File: src/rtl/seq_detect_param.sv
// Configurable serial pattern detector with KMP-style fallback, optional overlap,
// runtime pattern/length loading and a saturating match counter.
module seq_detect_param #(
  parameter int                 MAX_LEN = 8,
  parameter int                 LEN_W   = 4,
  parameter int                 CNT_W   = 8,
  parameter logic [MAX_LEN-1:0] DEF_PAT = 8'b0000_0110,
  parameter int                 DEF_LEN = 4,
  parameter bit                 DEF_OVL = 1'b0
) (
  input  logic               clk,
  input  logic               rst,
  input  logic               d_in,
  input  logic               en,
  input  logic               cfg_load,
  input  logic [MAX_LEN-1:0] cfg_pat,
  input  logic [LEN_W-1:0]   cfg_len,
  input  logic               cfg_ovl,
  input  logic               cnt_clr,
  output logic               d_out,
  output logic [LEN_W-1:0]   progress,
  output logic [CNT_W-1:0]   match_cnt,
  output logic               cfg_err
);

  logic [MAX_LEN-1:0] pat;
  logic [LEN_W-1:0]   len;
  logic               ovl;

  int   k_base;
  int   next_k;
  logic ok;
  logic cfg_valid;
  logic match_entry;

  // Bit idx of a vector selected by a loop-bounded scan; out-of-range reads 0.
  function automatic logic pat_bit(input logic [MAX_LEN-1:0] p, input int idx);
    logic r;
    r = 1'b0;
    for (int b = 0; b < MAX_LEN; b++)
      if (b == idx) r = p[b];
    return r;
  endfunction

  // Sequence position i maps to pat[len-1-i]. The longest prefix that is a suffix
  // of (first k_base pattern bits, d_in) is the next state; history beyond k_base
  // cannot produce a longer match, so no bit history is stored.
  // NOTE: every always_comb output gets a default first so no latch is inferred.
  always_comb begin
    k_base = (progress == len && !ovl) ? 0 : int'(progress);
    next_k = 0;
    ok     = 1'b0;
    for (int j = 1; j <= MAX_LEN; j++) begin
      if (j <= int'(len) && j <= k_base + 1) begin
        ok = (pat_bit(pat, int'(len) - j) == d_in);
        for (int i = 0; i < MAX_LEN - 1; i++)
          if (i < j - 1 &&
              pat_bit(pat, int'(len) - 1 - (k_base + 1 - j + i)) != pat_bit(pat, int'(len) - 1 - i))
            ok = 1'b0;
        if (ok) next_k = j;
      end
    end
  end

  assign cfg_valid   = (cfg_len != '0) && (cfg_len <= LEN_W'(MAX_LEN));
  assign match_entry = en && !cfg_load && (LEN_W'(next_k) == len);
  assign d_out       = (progress == len);

  // NOTE: sequential state uses non-blocking assignments only, so every register
  // samples pre-edge values regardless of statement order.
  always_ff @(posedge clk or posedge rst) begin
    if (rst) begin
      pat       <= DEF_PAT;
      len       <= LEN_W'(DEF_LEN);
      ovl       <= DEF_OVL;
      progress  <= '0;
      match_cnt <= '0;
      cfg_err   <= 1'b0;
    end else begin
      cfg_err <= 1'b0;
      if (cfg_load) begin
        // A load always swallows the data bit of its cycle, accepted or not.
        if (cfg_valid) begin
          pat      <= cfg_pat;
          len      <= cfg_len;
          ovl      <= cfg_ovl;
          progress <= '0;
        end else begin
          cfg_err <= 1'b1;
        end
      end else if (en) begin
        progress <= LEN_W'(next_k);
      end

      if (cnt_clr)
        match_cnt <= '0;
      else if (match_entry && match_cnt != '1)
        match_cnt <= match_cnt + 1'b1;
    end
  end

endmodule

File: config.mk
export PLATFORM = asap7
export DESIGN_NAME = seq_detect_param
export DESIGN_NICKNAME = d
export VERILOG_FILES = /design/src/rtl/seq_detect_param.sv
export SDC_FILE = /design/constraint.sdc
export NUM_CORES = 1
export LEC_CHECK = 0
export BUFFER_PORTS_ARGS = -buffer_cell BUFx2_ASAP7_75t_R
export CAP_MARGIN = 0
export CORE_MARGIN = 1
export CORE_UTILIZATION = 65
export CORNER = BC
export DETAILED_ROUTE_END_ITERATION = 6
export GPL_TIMING_DRIVEN = 0
export PLACE_DENSITY = 0.86
export SETUP_SLACK_MARGIN = 2.0
export SYNTH_ARGS = -nofsm -noshare
export SYNTH_HDL_FRONTEND = slang
export SYNTH_SLANG_ARGS = --single-unit
File: constraint.sdc
# times in ps, capacitances in fF
create_clock -name clk -period 1250 [get_ports clk]
set_input_delay 62.5 -clock clk [delete_from_list [all_inputs] [get_ports clk]]
set_output_delay 62.5 -clock clk [all_outputs]
set_load 5 [all_outputs]
File: asap7_excerpts/config.mk
# Some lines of asap7/config.mk
# The design's config.mk overrides what is set with ?=.
export DONT_USE_CELLS          = *x1p*_ASAP7* *xp*_ASAP7*
export DONT_USE_CELLS          += SDF* ICG*
export PLACE_DENSITY ?= 0.60
export MIN_ROUTING_LAYER       ?= M2
export MIN_CLK_ROUTING_LAYER   ?= M4
export MAX_ROUTING_LAYER       ?= M7
File: asap7_excerpts/tech.lef
# Some lines of asap7/lef/asap7_tech_1x_201209.lef
LAYER M1
  TYPE ROUTING ;
  DIRECTION VERTICAL ;
  PITCH 0.036 ;
  WIDTH 0.018 ;
END M1
LAYER M2
  TYPE ROUTING ;
  DIRECTION HORIZONTAL ;
  WIDTH 0.018 ;
  PITCH 0.045 0.036 ;
END M2
LAYER M3
  TYPE ROUTING ;
  DIRECTION VERTICAL ;
  PITCH 0.036 ;
  WIDTH 0.018 ;
END M3
LAYER M4
  TYPE ROUTING ;
  DIRECTION HORIZONTAL ;
  PITCH 0.048 ;
  WIDTH 0.024 ;
END M4
LAYER M5
  TYPE ROUTING ;
  DIRECTION VERTICAL ;
  PITCH 0.048 ;
  WIDTH 0.024 ;
END M5
LAYER M6
  TYPE ROUTING ;
  DIRECTION HORIZONTAL ;
  PITCH 0.064 ;
  WIDTH 0.032 ;
END M6
LAYER M7
  TYPE ROUTING ;
  DIRECTION VERTICAL ;
  PITCH 0.064 ;
  WIDTH 0.032 ;
  TYPE ROUTING ;
  DIRECTION VERTICAL ;
END M7
# Some lines of asap7/lef/asap7sc7p5t_28_R_1x_220121a.lef
SITE asap7sc7p5t
  CLASS CORE ;
  SIZE 0.054 BY 0.270 ;
END asap7sc7p5t
File: asap7_excerpts/setRC.tcl
# Some lines of asap7/setRC.tcl
# kohm/um and fF/um, for estimates until the routed wires are extracted.
set_layer_rc -layer M2 -resistance 4.62311E-02 -capacitance 1.84542E-01
set_layer_rc -layer M3 -resistance 3.63251E-02 -capacitance 1.53955E-01
set_layer_rc -layer M4 -resistance 2.03083E-02 -capacitance 1.89434E-01
set_layer_rc -layer M5 -resistance 1.93005E-02 -capacitance 1.71593E-01
set_layer_rc -layer M6 -resistance 1.18619E-02 -capacitance 1.76146E-01
set_layer_rc -layer M7 -resistance 1.25311E-02 -capacitance 1.47030E-01
set_wire_rc -signal -resistance 3.23151E-02 -capacitance 1.73323E-01
set_wire_rc -clock -resistance 5.13971E-02 -capacitance 1.44549E-01
File: asap7_excerpts/cells.lib
/* An excerpt, not the whole library; the values are those that the flow read. Cells: for some kinds
   of gate, the type with the most instances after synthesis of the first run. It also covers part
   of the worst setup path after layout of the first run. Some of that path's arcs have their delay
   table, with only the index points near the path's slews and loads. Further tables are examples,
   with their first few index points only. Units and nominal conditions, the same in each file, are
   given once. Everything else is left out. */
/* asap7/lib/NLDM/asap7sc7p5t_AO_RVT_FF_nldm_211120.lib.gz */
library (asap7sc7p5t_AO_RVT_FF_nldm_211120) {
  delay_model : table_lookup;
  capacitive_load_unit (1,ff);
  leakage_power_unit : "1pW";
  time_unit : "1ps";
  voltage_unit : "1V";
  nom_temperature : 0;
  nom_voltage : 0.77;
  operating_conditions (PVT_0P77V_0C) {
    process : 1;
    temperature : 0;
    voltage : 0.77;
  }
  lu_table_template (delay_template_7x7_x1) {
    variable_1 : input_net_transition;
    variable_2 : total_output_net_capacitance;
  }
  cell (AO21x1_ASAP7_75t_R) {
    area : 0.08748;
    leakage_power () {
      value : 82.0151;
    }
    pin (Y) {
      direction : output;
      function : "(A1 * A2) + (B)";
    }
    pin (A1) {
      direction : input;
      capacitance : 0.620008;
      rise_capacitance : 0.620008;
      fall_capacitance : 0.611597;
    }
    pin (A2) {
      direction : input;
      capacitance : 0.634173;
      rise_capacitance : 0.634173;
      fall_capacitance : 0.634001;
    }
    pin (B) {
      direction : input;
      capacitance : 0.634463;
      rise_capacitance : 0.626818;
      fall_capacitance : 0.634463;
    }
  }
  cell (AOI21x1_ASAP7_75t_R) {
    area : 0.11664;
    pin (Y) {
      direction : output;
      function : "(!A1 * !B) + (!A2 * !B)";
      timing () {
        related_pin : "A2";
        timing_sense : negative_unate;
        timing_type : combinational;
        cell_rise (delay_template_7x7_x1) {
          index_1 ("10, 20");
          index_2 ("0.36, 0.72");
          values ( \
            "7.76555, 8.77546", \
            "9.39493, 10.5845" \
          );
        }
      }
    }
    pin (A1) {
      direction : input;
      capacitance : 1.23979;
      rise_capacitance : 1.22328;
      fall_capacitance : 1.23979;
    }
    pin (A2) {
      direction : input;
      capacitance : 1.08977;
      rise_capacitance : 1.08884;
      fall_capacitance : 1.08977;
    }
    pin (B) {
      direction : input;
      capacitance : 1.24162;
      rise_capacitance : 1.24162;
      fall_capacitance : 1.23913;
    }
  }
}
/* asap7/lib/NLDM/asap7sc7p5t_INVBUF_RVT_FF_nldm_220122.lib.gz */
library (asap7sc7p5t_INVBUF_RVT_FF_nldm_211120) {
  lu_table_template (delay_template_7x7_x1) {
    variable_1 : input_net_transition;
    variable_2 : total_output_net_capacitance;
  }
  cell (BUFx2_ASAP7_75t_R) {
    area : 0.0729;
    pin (Y) {
      direction : output;
      function : "A";
      timing () {
        related_pin : "A";
        timing_sense : positive_unate;
        timing_type : combinational;
        cell_fall (delay_template_7x7_x1) {
          index_1 ("5, 10, 20");
          index_2 ("2.88, 5.76");
          values ( \
            "15.6055, 19.421", \
            "17.2451, 21.0313", \
            "20.3794, 24.1683" \
          );
        }
      }
    }
    pin (A) {
      direction : input;
      capacitance : 0.577042;
      rise_capacitance : 0.577042;
      fall_capacitance : 0.576706;
    }
  }
  cell (INVx1_ASAP7_75t_R) {
    area : 0.04374;
    leakage_power () {
      value : 32.6162;
    }
    pin (Y) {
      direction : output;
      function : "!A";
    }
    pin (A) {
      direction : input;
      capacitance : 0.683716;
      rise_capacitance : 0.683678;
      fall_capacitance : 0.683716;
    }
  }
}
/* asap7/lib/NLDM/asap7sc7p5t_OA_RVT_FF_nldm_211120.lib.gz */
library (asap7sc7p5t_OA_RVT_FF_nldm_211120) {
  lu_table_template (delay_template_7x7_x1) {
    variable_1 : input_net_transition;
    variable_2 : total_output_net_capacitance;
  }
  cell (OAI21x1_ASAP7_75t_R) {
    area : 0.11664;
    pin (Y) {
      direction : output;
      function : "(!A1 * !A2) + (!B)";
      timing () {
        related_pin : "A2";
        timing_sense : negative_unate;
        timing_type : combinational;
        cell_rise (delay_template_7x7_x1) {
          index_1 ("10, 20");
          index_2 ("0.72, 1.44, 2.88, 5.76");
          values ( \
            "8.79694, 10.7015, 14.4116, 21.754", \
            "10.6223, 12.7978, 16.8088, 24.1873" \
          );
        }
      }
    }
    pin (A1) {
      direction : input;
      capacitance : 1.23921;
      rise_capacitance : 1.23921;
      fall_capacitance : 1.22492;
    }
    pin (A2) {
      direction : input;
      capacitance : 1.07892;
      rise_capacitance : 1.07761;
      fall_capacitance : 1.07892;
    }
    pin (B) {
      direction : input;
      capacitance : 1.37889;
      rise_capacitance : 1.37827;
      fall_capacitance : 1.37889;
    }
  }
}
/* asap7/lib/NLDM/asap7sc7p5t_SIMPLE_RVT_FF_nldm_211120.lib.gz */
library (asap7sc7p5t_SIMPLE_RVT_FF_nldm_250407) {
  lu_table_template (delay_template_7x7) {
    variable_1 : input_net_transition;
    variable_2 : total_output_net_capacitance;
  }
  power_lut_template (power_template_7x7) {
    variable_1 : input_transition_time;
    variable_2 : total_output_net_capacitance;
  }
  cell (AND5x1_ASAP7_75t_R) {
    area : 0.11664;
    pin (Y) {
      direction : output;
      function : "(A * B * C * D * E)";
      timing () {
        related_pin : "A";
        timing_sense : positive_unate;
        timing_type : combinational;
        cell_fall (delay_template_7x7) {
          index_1 ("80, 160");
          index_2 ("5.76, 11.52");
          values ( \
            "40.7644, 54.2582", \
            "49.161, 62.6255" \
          );
        }
      }
    }
    pin (A) {
      direction : input;
      capacitance : 0.565781;
      rise_capacitance : 0.563914;
      fall_capacitance : 0.565781;
    }
    pin (B) {
      direction : input;
      capacitance : 0.521039;
      rise_capacitance : 0.521039;
      fall_capacitance : 0.510908;
    }
    pin (C) {
      direction : input;
      capacitance : 0.519626;
      rise_capacitance : 0.519626;
      fall_capacitance : 0.508592;
    }
    pin (D) {
      direction : input;
      capacitance : 0.519304;
      rise_capacitance : 0.519304;
      fall_capacitance : 0.507665;
    }
    pin (E) {
      direction : input;
      capacitance : 0.560405;
      rise_capacitance : 0.560405;
      fall_capacitance : 0.547897;
    }
  }
  cell (NOR2x1_ASAP7_75t_R) {
    area : 0.08748;
    pin (Y) {
      direction : output;
      function : "(!A * !B)";
      timing () {
        related_pin : "B";
        timing_sense : negative_unate;
        timing_type : combinational;
        cell_rise (delay_template_7x7) {
          index_1 ("20, 40");
          index_2 ("2.88, 5.76");
          values ( \
            "16.3684, 23.8618", \
            "20.9371, 30.0901" \
          );
        }
      }
    }
    pin (A) {
      direction : input;
      capacitance : 1.08944;
      rise_capacitance : 1.05275;
      fall_capacitance : 1.08944;
    }
    pin (B) {
      direction : input;
      capacitance : 1.10419;
      rise_capacitance : 1.10419;
      fall_capacitance : 1.10223;
    }
  }
  cell (OR3x1_ASAP7_75t_R) {
    area : 0.08748;
    cell_leakage_power : 72.8067;
    leakage_power () {
      value : 72.8067;
    }
    pin (Y) {
      direction : output;
      function : "(A) + (B) + (C)";
    }
    pin (A) {
      direction : input;
      capacitance : 0.653695;
      rise_capacitance : 0.653695;
      fall_capacitance : 0.652467;
    }
    pin (B) {
      direction : input;
      capacitance : 0.613187;
      rise_capacitance : 0.60146;
      fall_capacitance : 0.613187;
    }
    pin (C) {
      direction : input;
      capacitance : 0.646268;
      rise_capacitance : 0.633163;
      fall_capacitance : 0.646268;
    }
  }
  cell (OR5x1_ASAP7_75t_R) {
    area : 0.11664;
    pin (Y) {
      direction : output;
      function : "(A) + (B) + (C) + (D) + (E)";
      timing () {
        related_pin : "E";
        timing_sense : positive_unate;
        timing_type : combinational;
        cell_fall (delay_template_7x7) {
          index_1 ("5, 10, 20");
          index_2 ("1.44, 2.88");
          values ( \
            "34.6834, 39.835", \
            "35.5111, 40.6736", \
            "36.968, 42.1233" \
          );
        }
      }
    }
    pin (A) {
      direction : input;
      capacitance : 0.56734;
      rise_capacitance : 0.56734;
      fall_capacitance : 0.565436;
    }
    pin (B) {
      direction : input;
      capacitance : 0.522478;
      rise_capacitance : 0.511084;
      fall_capacitance : 0.522478;
    }
    pin (C) {
      direction : input;
      capacitance : 0.520474;
      rise_capacitance : 0.508527;
      fall_capacitance : 0.520474;
    }
    pin (D) {
      direction : input;
      capacitance : 0.52088;
      rise_capacitance : 0.508005;
      fall_capacitance : 0.52088;
    }
    pin (E) {
      direction : input;
      capacitance : 0.561649;
      rise_capacitance : 0.547954;
      fall_capacitance : 0.561649;
    }
  }
  cell (XNOR2x2_ASAP7_75t_R) {
    area : 0.16038;
    cell_leakage_power : 154.365;
    leakage_power () {
      value : 154.365;
    }
    pin (Y) {
      direction : output;
      function : "(A * B) + (!A * !B)";
      internal_power () {
        related_pin : "B";
        rise_power (power_template_7x7) {
          index_1 ("5, 10");
          index_2 ("1.44, 2.88, 5.76");
          values ( \
            "1.28126, 1.30148, 1.31864", \
            "1.26902, 1.28803, 1.30624" \
          );
        }
      }
    }
    pin (A) {
      direction : input;
      capacitance : 1.08224;
      rise_capacitance : 1.07583;
      fall_capacitance : 1.08224;
    }
    pin (B) {
      direction : input;
      capacitance : 1.01434;
      rise_capacitance : 1.01434;
      fall_capacitance : 0.918217;
    }
  }
}
---- Use of the excerpt's cells after synthesis of the first run ----
instances and area
  library cell                   count  total area (um^2)
  AO21x1                         56     4.899
  OR3x1                          55     4.811
  INVx1                          45     1.968
  XNOR2x2                        42     6.736
  BUFx2                          32     2.333
  NOR2x1                         21     1.837
  OAI21x1                        17     1.983
  AOI21x1                        15     1.750
  AND5x1                         6      0.700
  OR5x1                          6      0.700
  types not in the excerpt (46)  361    49.762
  total                          656    77.478

---- Worst setup path after layout of the first run, arc by arc ----
With extracted wires. A load is pins plus wire; the timer also models wire resistance, so a delay can differ from the table's value at that load.
start of the path
  path type ............................... reg2reg
  clock arrival at the launching flip-flop .. 40.5 ps
arc by arc
  library cell  timing arc  transitions   wire delay to the input (ps)  slew at the input (ps)  fanout  output load (fF)  arc delay (ps)
  DFFASRHQNx1   CLK -> QN   rise -> fall  0.0                           18.9                    5       4.93              57.5
  XOR2x2        A -> Y      fall -> fall  0.2                           38.6                    2       1.78              29.1
  OR5x1         E -> Y      fall -> fall  0.1                           10.1                    2       2.65              39.7
  BUFx6f        A -> Y      fall -> fall  0.3                           22.1                    10      9.99              20.2
  BUFx6f        A -> Y      fall -> fall  0.5                           13.2                    10      8.89              16.8
  AND3x1        B -> Y      fall -> fall  1.4                           12.8                    1       0.97              13.9
  BUFx2         A -> Y      fall -> fall  0.1                           7.6                     3       4.99              18.9
  OAI21x1       A2 -> Y     fall -> rise  0.5                           16.6                    1       1.88              13.2
  FAx1          CI -> SN    rise -> fall  0.2                           18.8                    5       5.42              86.0
  AND5x1        A -> Y      fall -> fall  1.1                           110.5                   1       0.62              31.9
  OA211x2       B -> Y      fall -> fall  0.1                           7.9                     1       1.06              25.7
  AO21x1        B -> Y      fall -> fall  0.1                           10.2                    4       4.77              26.1
  NOR2x1        B -> Y      fall -> rise  1.1                           28.4                    4       2.90              18.3
  AND2x2        A -> Y      rise -> rise  0.2                           24.7                    5       6.01              24.9
  XNOR2x2       B -> Y      rise -> fall  0.6                           22.9                    1       0.58              26.5
  OR5x1         B -> Y      fall -> fall  0.0                           6.5                     2       1.64              31.7
  OA21x2        B -> Y      fall -> fall  0.2                           16.6                    1       0.70              15.1
  AO221x2       B2 -> Y     fall -> fall  0.1                           6.3                     3       5.63              31.3
  XNOR2x1       B -> Y      fall -> fall  1.2                           22.4                    3       3.06              23.1
  BUFx6f        A -> Y      fall -> fall  0.2                           21.8                    10      10.20             20.0
  OR4x1         D -> Y      fall -> fall  1.2                           14.0                    1       1.21              28.8
  AOI21x1       A2 -> Y     fall -> rise  0.1                           12.7                    1       0.70              9.2
end of the path
  data arrival time ....................... 657.6 ps
  required time ........................... 1,278.2 ps
  setup slack ............................. 620.6 ps

==> reports/qor.yml, run 1 <==
run_status:
  outcome: "complete, no violations"
sta:
  worst_pin_slew_ps: 161
  hold_viol_final: 0
  max_freq_ghz: 1.59
  finalCritPeriodShare_pct: 50.4
  rsz0062_at_grt: "no"
  slew_violations: 0
  setup-violations-final: 0
  fin_tns_setup_ps: 0
  maxSlewHeadroom_pct: 49.6
  fin_crit_ps: 629
  final.setup_skew_ps: 3.09
global_routing:
  gr-total-overflow: 0
  grt_pass1_vias: 5902
  grt_usage_pct: 13.8
  grt_pass1_wl_mm: 3.00
  grt_max_degree: 27
clocking:
  clk_pin_slew_ps: 20
  htreeDepth: 1
  postCtsHoldBufs: 0
  cts_root_buffer: "BUFx4"
  postCtsSetupBuffers: 0
  cts.sink_count: 26
  cts_tree: "done"
  cts_resized: 0
  clk_path_buf_depth: 2
  clk_latency_ps: 41
  cts_buffers: 3
drt:
  viasPerCell: 8.61
  antenna_left: 0
  drc: 0
  wl_mm: 1.94
  vias: 6850
  first_pass_iters: 5
  drt-initial-drc-count: 204
  avgRoutedWirePerCell_um: 2.43
placement:
  place_congestion: 0.637
  portBuffers: 31
  post-dp-hpwl_mm: 1.57
  dp.cells: 792
logic_synthesis:
  yosysUniqueCellTypes: 56
  yosys_most_used_dff: "DFFASRHQNx1"
  yosys_register_bits: 26
  syn_inst: 656
  netlist_area_sq_um: 77.5
  ys.warnings.count: 1
  ys_seq_area_share_pct: 12.7
  avgSynthCellArea_sq_um: 0.118
  synthArstFlopShare_pct: 100
critical_path:
  path_cells: "XOR2x2 > OR5x1 > BUFx6f > BUFx6f > AND3x1 > BUFx2 > OAI21x1 > FAx1 > AND5x1 > OA211x2 > AO21x1 > NOR2x1 > AND2x2 > XNOR2x2 > OR5x1 > OA21x2 > AO221x2 > XNOR2x1 > BUFx6f > OR4x1 > AOI21x1"
  arrival_ps: 658
  path_common_cell: "BUFx6f"
  critPathLaunchType: "flop"
  crit_path_max_fanout: 10
  crit_required_ps: 1278
  cpMaxStageDelayCell: "FAx1"
  end_kind: "flop"
  crit_type: "flop to flop"
  critPathMaxStageDelay_ps: 86
die:
  die_area_sq_um: 167
  num_rows: 40
  ios: 33
  die_w_um: 12.9
  coreArea_sq_um: 117
  start_util_pct: 66.1
  die_h_um: 12.9
pwr:
  power.total_mw: 0.521
  ir_drop_mv: 3.51
  leakage_nw: 53.1
  power.density_nw_per_um2: 6230
finish:
  area_delta_synth_final_pct: 7.96
  final_cell_count_no_fill: 796
  nets: 739
  final_common_cell: "BUFx2"
  diodes: 0
  drive_above_1_share_pct: 40.6
  final_cell_mix: "63 x BUFx2, 56 x AO21x1, 55 x OR3x1, 45 x INVx1, 42 x XNOR2x2"
min_path:
  hp-class: "input port to flop"
run:
  drv_cap: 0
[power by group]
group | leakage, nW | total, mW | switching [mW] | internal (mW)
sequential | 2.90 | 0.0313 | 0.00333 | 0.0279
clock | 0.381 | 0.0184 | 0.00897 | 0.00938
combinational | 49.9 | 0.472 | 0.244 | 0.228
[layer usage]
metal | global-route usage [%] | up-vias | wire (um)
M1 | - | 2511 | -
M2 | 32.1 | 3666 | 633
M3 | 29.7 | 616 | 1010
M4 | 2.86 | 55 | 261
M5 | 2.11 | 2 | 35
M6 | 0 | 0 | 2
M7 | 0 | - | 0
[cell type report]
cell class / count / area, sq um
plain buffers: 50 / 4.34
clock buffers: 4 / 0.481
fillers: 645 / 33.6
inverters: 46 / 2.03
multi-input cells: 533 / 61.2
flip-flops and latches: 26 / 9.86
well taps: 80 / 2.33
tie cells: 26 / 1.14
repair buffers: 31 / 2.26
[stage by stage]
stage / area (sq um) / utilization, % / hold slack, ps / setup WS [ps]
finish: 83.6 / 71.4 / 26.0 / 621
global route: 83.6 / 71.4 / 25.1 / 611
CTS: 83.6 / 71.4 / 25.4 / 630
detailed placement: 83.2 / 70.9 / 42.5 / 633
global placement: 83.2 / 70.9 / 42.6 / 640
floorplan: 78.6 / - / 40.2 / 695
[synthesized netlist by cell type (all sizes together), types with 4 or more instances]
cell	count	area share [%]
AO21	59	6.7
OR3	56	6.3
BUF	50	5.6
INV	46	2.6
XNOR2	45	9.4
NAND2	41	4.8
OA21	39	5.1
AND2	33	3.8
DFFASRHQN	26	13
OA211	24	3.6
NOR2	22	2.6
AND3	21	2.6
OR4	19	2.5
OAI21	17	2.6
AO221	15	2.9
AOI21	15	2.3
OR2	14	1.6
AND4	11	1.5
XOR2	11	2.3
AO32	10	1.5
AOI211	9	2.0
AND5	8	1.7
AOI22	8	1.5
NAND3	8	1.8
AO22	7	1.2
OR5	6	0.90
OA33	5	0.94
MAJ	4	0.68
NOR3	4	0.83
OA22	4	0.75
OA31	4	1.1
[worst paths after layout]
path / depth (start not counted) / from / slack (ps) / end
max: 21 / progress[1] / 621 / match_cnt[7]
min: 2 / cnt_clr / 26 / match_cnt[7]
max reg2reg: 21 / progress[1] / 621 / match_cnt[7]
min reg2reg: 1 / match_cnt[7] / 43 / match_cnt[7]
max in group asynchronous: 2 / rst / 1131 / len[2]
min in group asynchronous: 2 / rst / 59 / pat[4]
[kinds of logic after synthesis]
| family | Yosys count | share of synthesized area [%] |
|---|---|---|
| simple gates | 243 | 30.8 |
| compound gates | 227 | 35.1 |
| buf+inv | 96 | 8.22 |
| xor+xnor | 56 | 11.6 |
| flops | 26 | 12.7 |
| fa+ha+maj | 7 | 1.47 |
| other cells | 1 | 0.0565 |
[sequential cells by signal, summed over array words and instances, names as in the netlist]
signal / flops
progress: 4
cfg_err: 1
len: 4
ovl: 1
pat: 8
match_cnt: 8
[worst max-delay path, delay by kind of cell, from the launching register on]
kind | cells | cell delay [ps]
adder cells (fa/ha/maj) | 1 | 86
AND/OR/NAND/NOR | 7 | 189
AO/OA/AOI/OAI | 6 | 121
buffers and inverters | 4 | 76
flip-flops | 1 | 57
XOR/XNOR | 3 | 79
Power figures use the tool's default switching activity.
==> run 2, diff against run 1 <==
--- a/config.mk
+++ b/config.mk
@@ -8,11 +8,11 @@
 export BUFFER_PORTS_ARGS = -buffer_cell BUFx2_ASAP7_75t_R
 export CAP_MARGIN = 0
 export CORE_MARGIN = 1
-export CORE_UTILIZATION = 65
+export CORE_UTILIZATION = 63
 export CORNER = BC
 export DETAILED_ROUTE_END_ITERATION = 6
 export GPL_TIMING_DRIVEN = 0
-export PLACE_DENSITY = 0.86
+export PLACE_DENSITY = 0.84
 export SETUP_SLACK_MARGIN = 2.0
 export SYNTH_ARGS = -nofsm -noshare
 export SYNTH_HDL_FRONTEND = slang
==> constraint.sdc (replaced) <==
# times in ps, capacitances in fF
create_clock -name clk -period 600 [get_ports clk]
set_input_delay 30 -clock clk [delete_from_list [all_inputs] [get_ports clk]]
set_output_delay 30 -clock clk [all_outputs]
set_load 5 [all_outputs]
==> run 2 against run 1 <==
- clock-buffer cell count unchanged
- global-route usage decreased by 0.090 points
- worst hold slack got worse by 25 ps
- sequential share of layout area decreased by 0.075 points
- die area increased by 2.7%
- non-clock buffer count increased by 7
- critical path type unchanged
==> reports/qor.yml, run 2 (same netlist as run 1, synthesis figures left out) <==
run_status:
  outcome: "complete, no violations"
die:
  die_area_sq_um: 171  # +2.7%
  coreArea_sq_um: 119  # +1.5%
  die_w_um: 13.1  # +1.3%
  start_util_pct: 65.1  # -0.97 points
  die_h_um: 13.1  # +1.3%
  num_rows: 40  # unchanged
  ios: 33  # unchanged
min_path:
  hp-class: "input port to flop"
  min_path_cells: 2  # unchanged
  holdPathEnd: "pat[0]"
  min_from: "cfg_pat[0]"
clocking:
  cts_root_buffer: "BUFx4"
  clk_path_buf_depth: 2  # unchanged
  clk_latency_ps: 41  # about the same
  cts_buffers: 3  # unchanged
  cts_tree: "done"
  cts_resized: 0  # unchanged
  clk_pin_slew_ps: 20  # about the same
  cts.sink_count: 26  # unchanged
  htreeDepth: 1  # unchanged
global_routing:
  m3_usage_pct: 30.2  # +0.53 points
  top_usage_layer: "M2"
  grt_pass1_wl_mm: 3.03  # +0.73%
  grt.m4_usage_pct: 3.15  # +0.29 points
  gr-total-overflow: 0  # unchanged
  grt_usage_pct: 13.7  # -0.090 points
  m2_usage_pct: 31.2  # -0.91 points
  grt_max_degree: 27  # unchanged
  grt_pass1_vias: 6082  # +3.0%
critical_path:
  end_kind: "flop"
  regToRegEndpoint: "match_cnt[7]"
  r2r_cells: 22  # +4.8%
  crit_type: "flop to flop"
  crit_required_ps: 628  # -650 ps
  crit_path_max_fanout: 10  # unchanged
  critPathLaunchType: "flop"
  worst-r2r-setup-slack_ps: 22  # -599 ps
  arrival_ps: 607  # -51 ps
  reg2reg_from: "progress[1]"
sta:
  fin_crit_ps: 578  # -51.0 ps
  worst_pin_slew_ps: 159  # -2.38 ps
  finalCritPeriodShare_pct: 96.4  # +46 points
  fin_tns_setup_ps: 0  # unchanged
  final.setup_skew_ps: 2.19  # -0.900 ps
  maxSlewHeadroom_pct: 50.3  # +0.74 points
  finalWorstSetupSlack_ps: 21.7  # -599 ps
  hold_viol_final: 0  # unchanged
  slew_violations: 0  # unchanged
  rsz0062_at_grt: "no"
  max_freq_ghz: 1.73  # +8.8%
  setup-violations-final: 0  # unchanged
  whs_ps: 1.30  # -24.7 ps
finish:
  final_common_cell: "BUFx2"
  diodes: 0  # unchanged
  drive_above_1_share_pct: 41.2  # +0.57 points
  area_delta_synth_final_pct: 8.66
  final_area_sq_um: 84.2  # +0.64%
  final_cell_mix: "68 x BUFx2, 56 x AO21x1, 55 x OR3x1, 45 x INVx1, 42 x XNOR2x2"
  top_regs: "match_cnt x8, pat x8"
  fin_util_pct: 70.8  # -0.60 points
  nets: 746  # +0.95%
placement:
  post-dp-hpwl_mm: 1.59  # +1.3%
  placed_area_sq_um: 83.2  # unchanged
  portBuffers: 31  # unchanged
  place_congestion: 0.632  # -0.86%
  place_ws_ps: -17.4  # -651 ps
pwr:
  power.density_nw_per_um2: 13100  # +110%
  ir_drop_mv: 7.82  # +120%
  leakage_nw: 53.5  # +0.65%
run:
  drv_cap: 0  # unchanged
drt:
  vias: 6965  # +1.7%
  avgRoutedWirePerCell_um: 2.44  # +0.46%
  drt-initial-drc-count: 198  # -2.9%
  first_pass_iters: 6  # +1
  viasPerCell: 8.67  # +0.79%
  antenna_left: 0  # unchanged
  wl_mm: 1.96  # +1.3%
  drc: 0  # unchanged
-- run 2: cell types whose count changed in the layout (fill, tap and decap cells not counted) --
cell / delta
BUFx3: +2
BUFx2: +5
-- run 2: per-stage QoR --
step / cells / power, mW
global placement: 792 / 1.02
detailed placement: 792 / 1.03
floorplan: 681 / 0.934
CTS: 798 / 1.08
finish: 803 / 1.10
global route: 803 / 1.13
-- run 2: area by class of cell --
type	count	area, sq um
multi-input combinational	533	61.2
fill	667	34.8
tap	80	2.33
inverter	46	2.03
buffer	50	4.34
tie	26	1.14
timing repair buffer	38	2.80
sequential	26	9.86
clock buffer	4	0.481
-- run 2: how the worst max path moves through the flow --
| stage | start | end | slack [ps] | depth (start not counted) |
|---|---|---|---|---|
| 2_1_floorplan | progress[1] | match_cnt[7] | 45 | 21 |
| 3_3_place_gp | progress[1] | match_cnt[7] | -12 | 21 |
| 3_5_place_dp | progress[1] | match_cnt[7] | -17 | 21 |
| 4_1_cts | progress[1] | match_cnt[7] | 24 | 21 |
| 5_1_grt | progress[1] | match_cnt[7] | 9 | 22 |
| 6_report | progress[1] | match_cnt[7] | 22 | 22 |
-- run 2: what timing repair did --
| action | 4_1_cts | 5_1_grt |
|---|---|---|
| pin swaps | 1 | 1 |
| endpoints found under the setup margin | 8 | 1 |
| gates cloned | 0 | 0 |
| hold buffers | 1 | 4 |
| setup buffers | 1 | 1 |
| hold endpoints to repair | 1 | 4 |
-- run 2: where the power goes --
group | switching [mW] | internal [mW]
clock network | 0.0189 | 0.0195
registers | 0.00682 | 0.0582
logic | 0.512 | 0.483
total | 0.538 | 0.561
-- run 2: critical path, stage by stage, from the launching register on --
cell         delay, ps
DFFASRHQNx1         57
XOR2x2              28
OR5x1               40
BUFx6f              20
BUFx6f              17
AND3x1              14
BUFx2               19
OAI21x1             14
FAx1                31
BUFx3               18
AND5x1              15
OA211x2             25
AO21x1              26
NOR2x1              18
AND2x2              25
XNOR2x2             27
OR5x1               32
OA21x2              16
AO221x2             32
XNOR2x1             23
BUFx6f              20
OR4x1               29
AOI21x1              9
-- run 2: metal layers --
metal,wire (um),up-vias
M1,-,2524
M2,626,3712
M3,1010,638
M4,293,91
M5,35,0
M6,0,0
M7,0,-
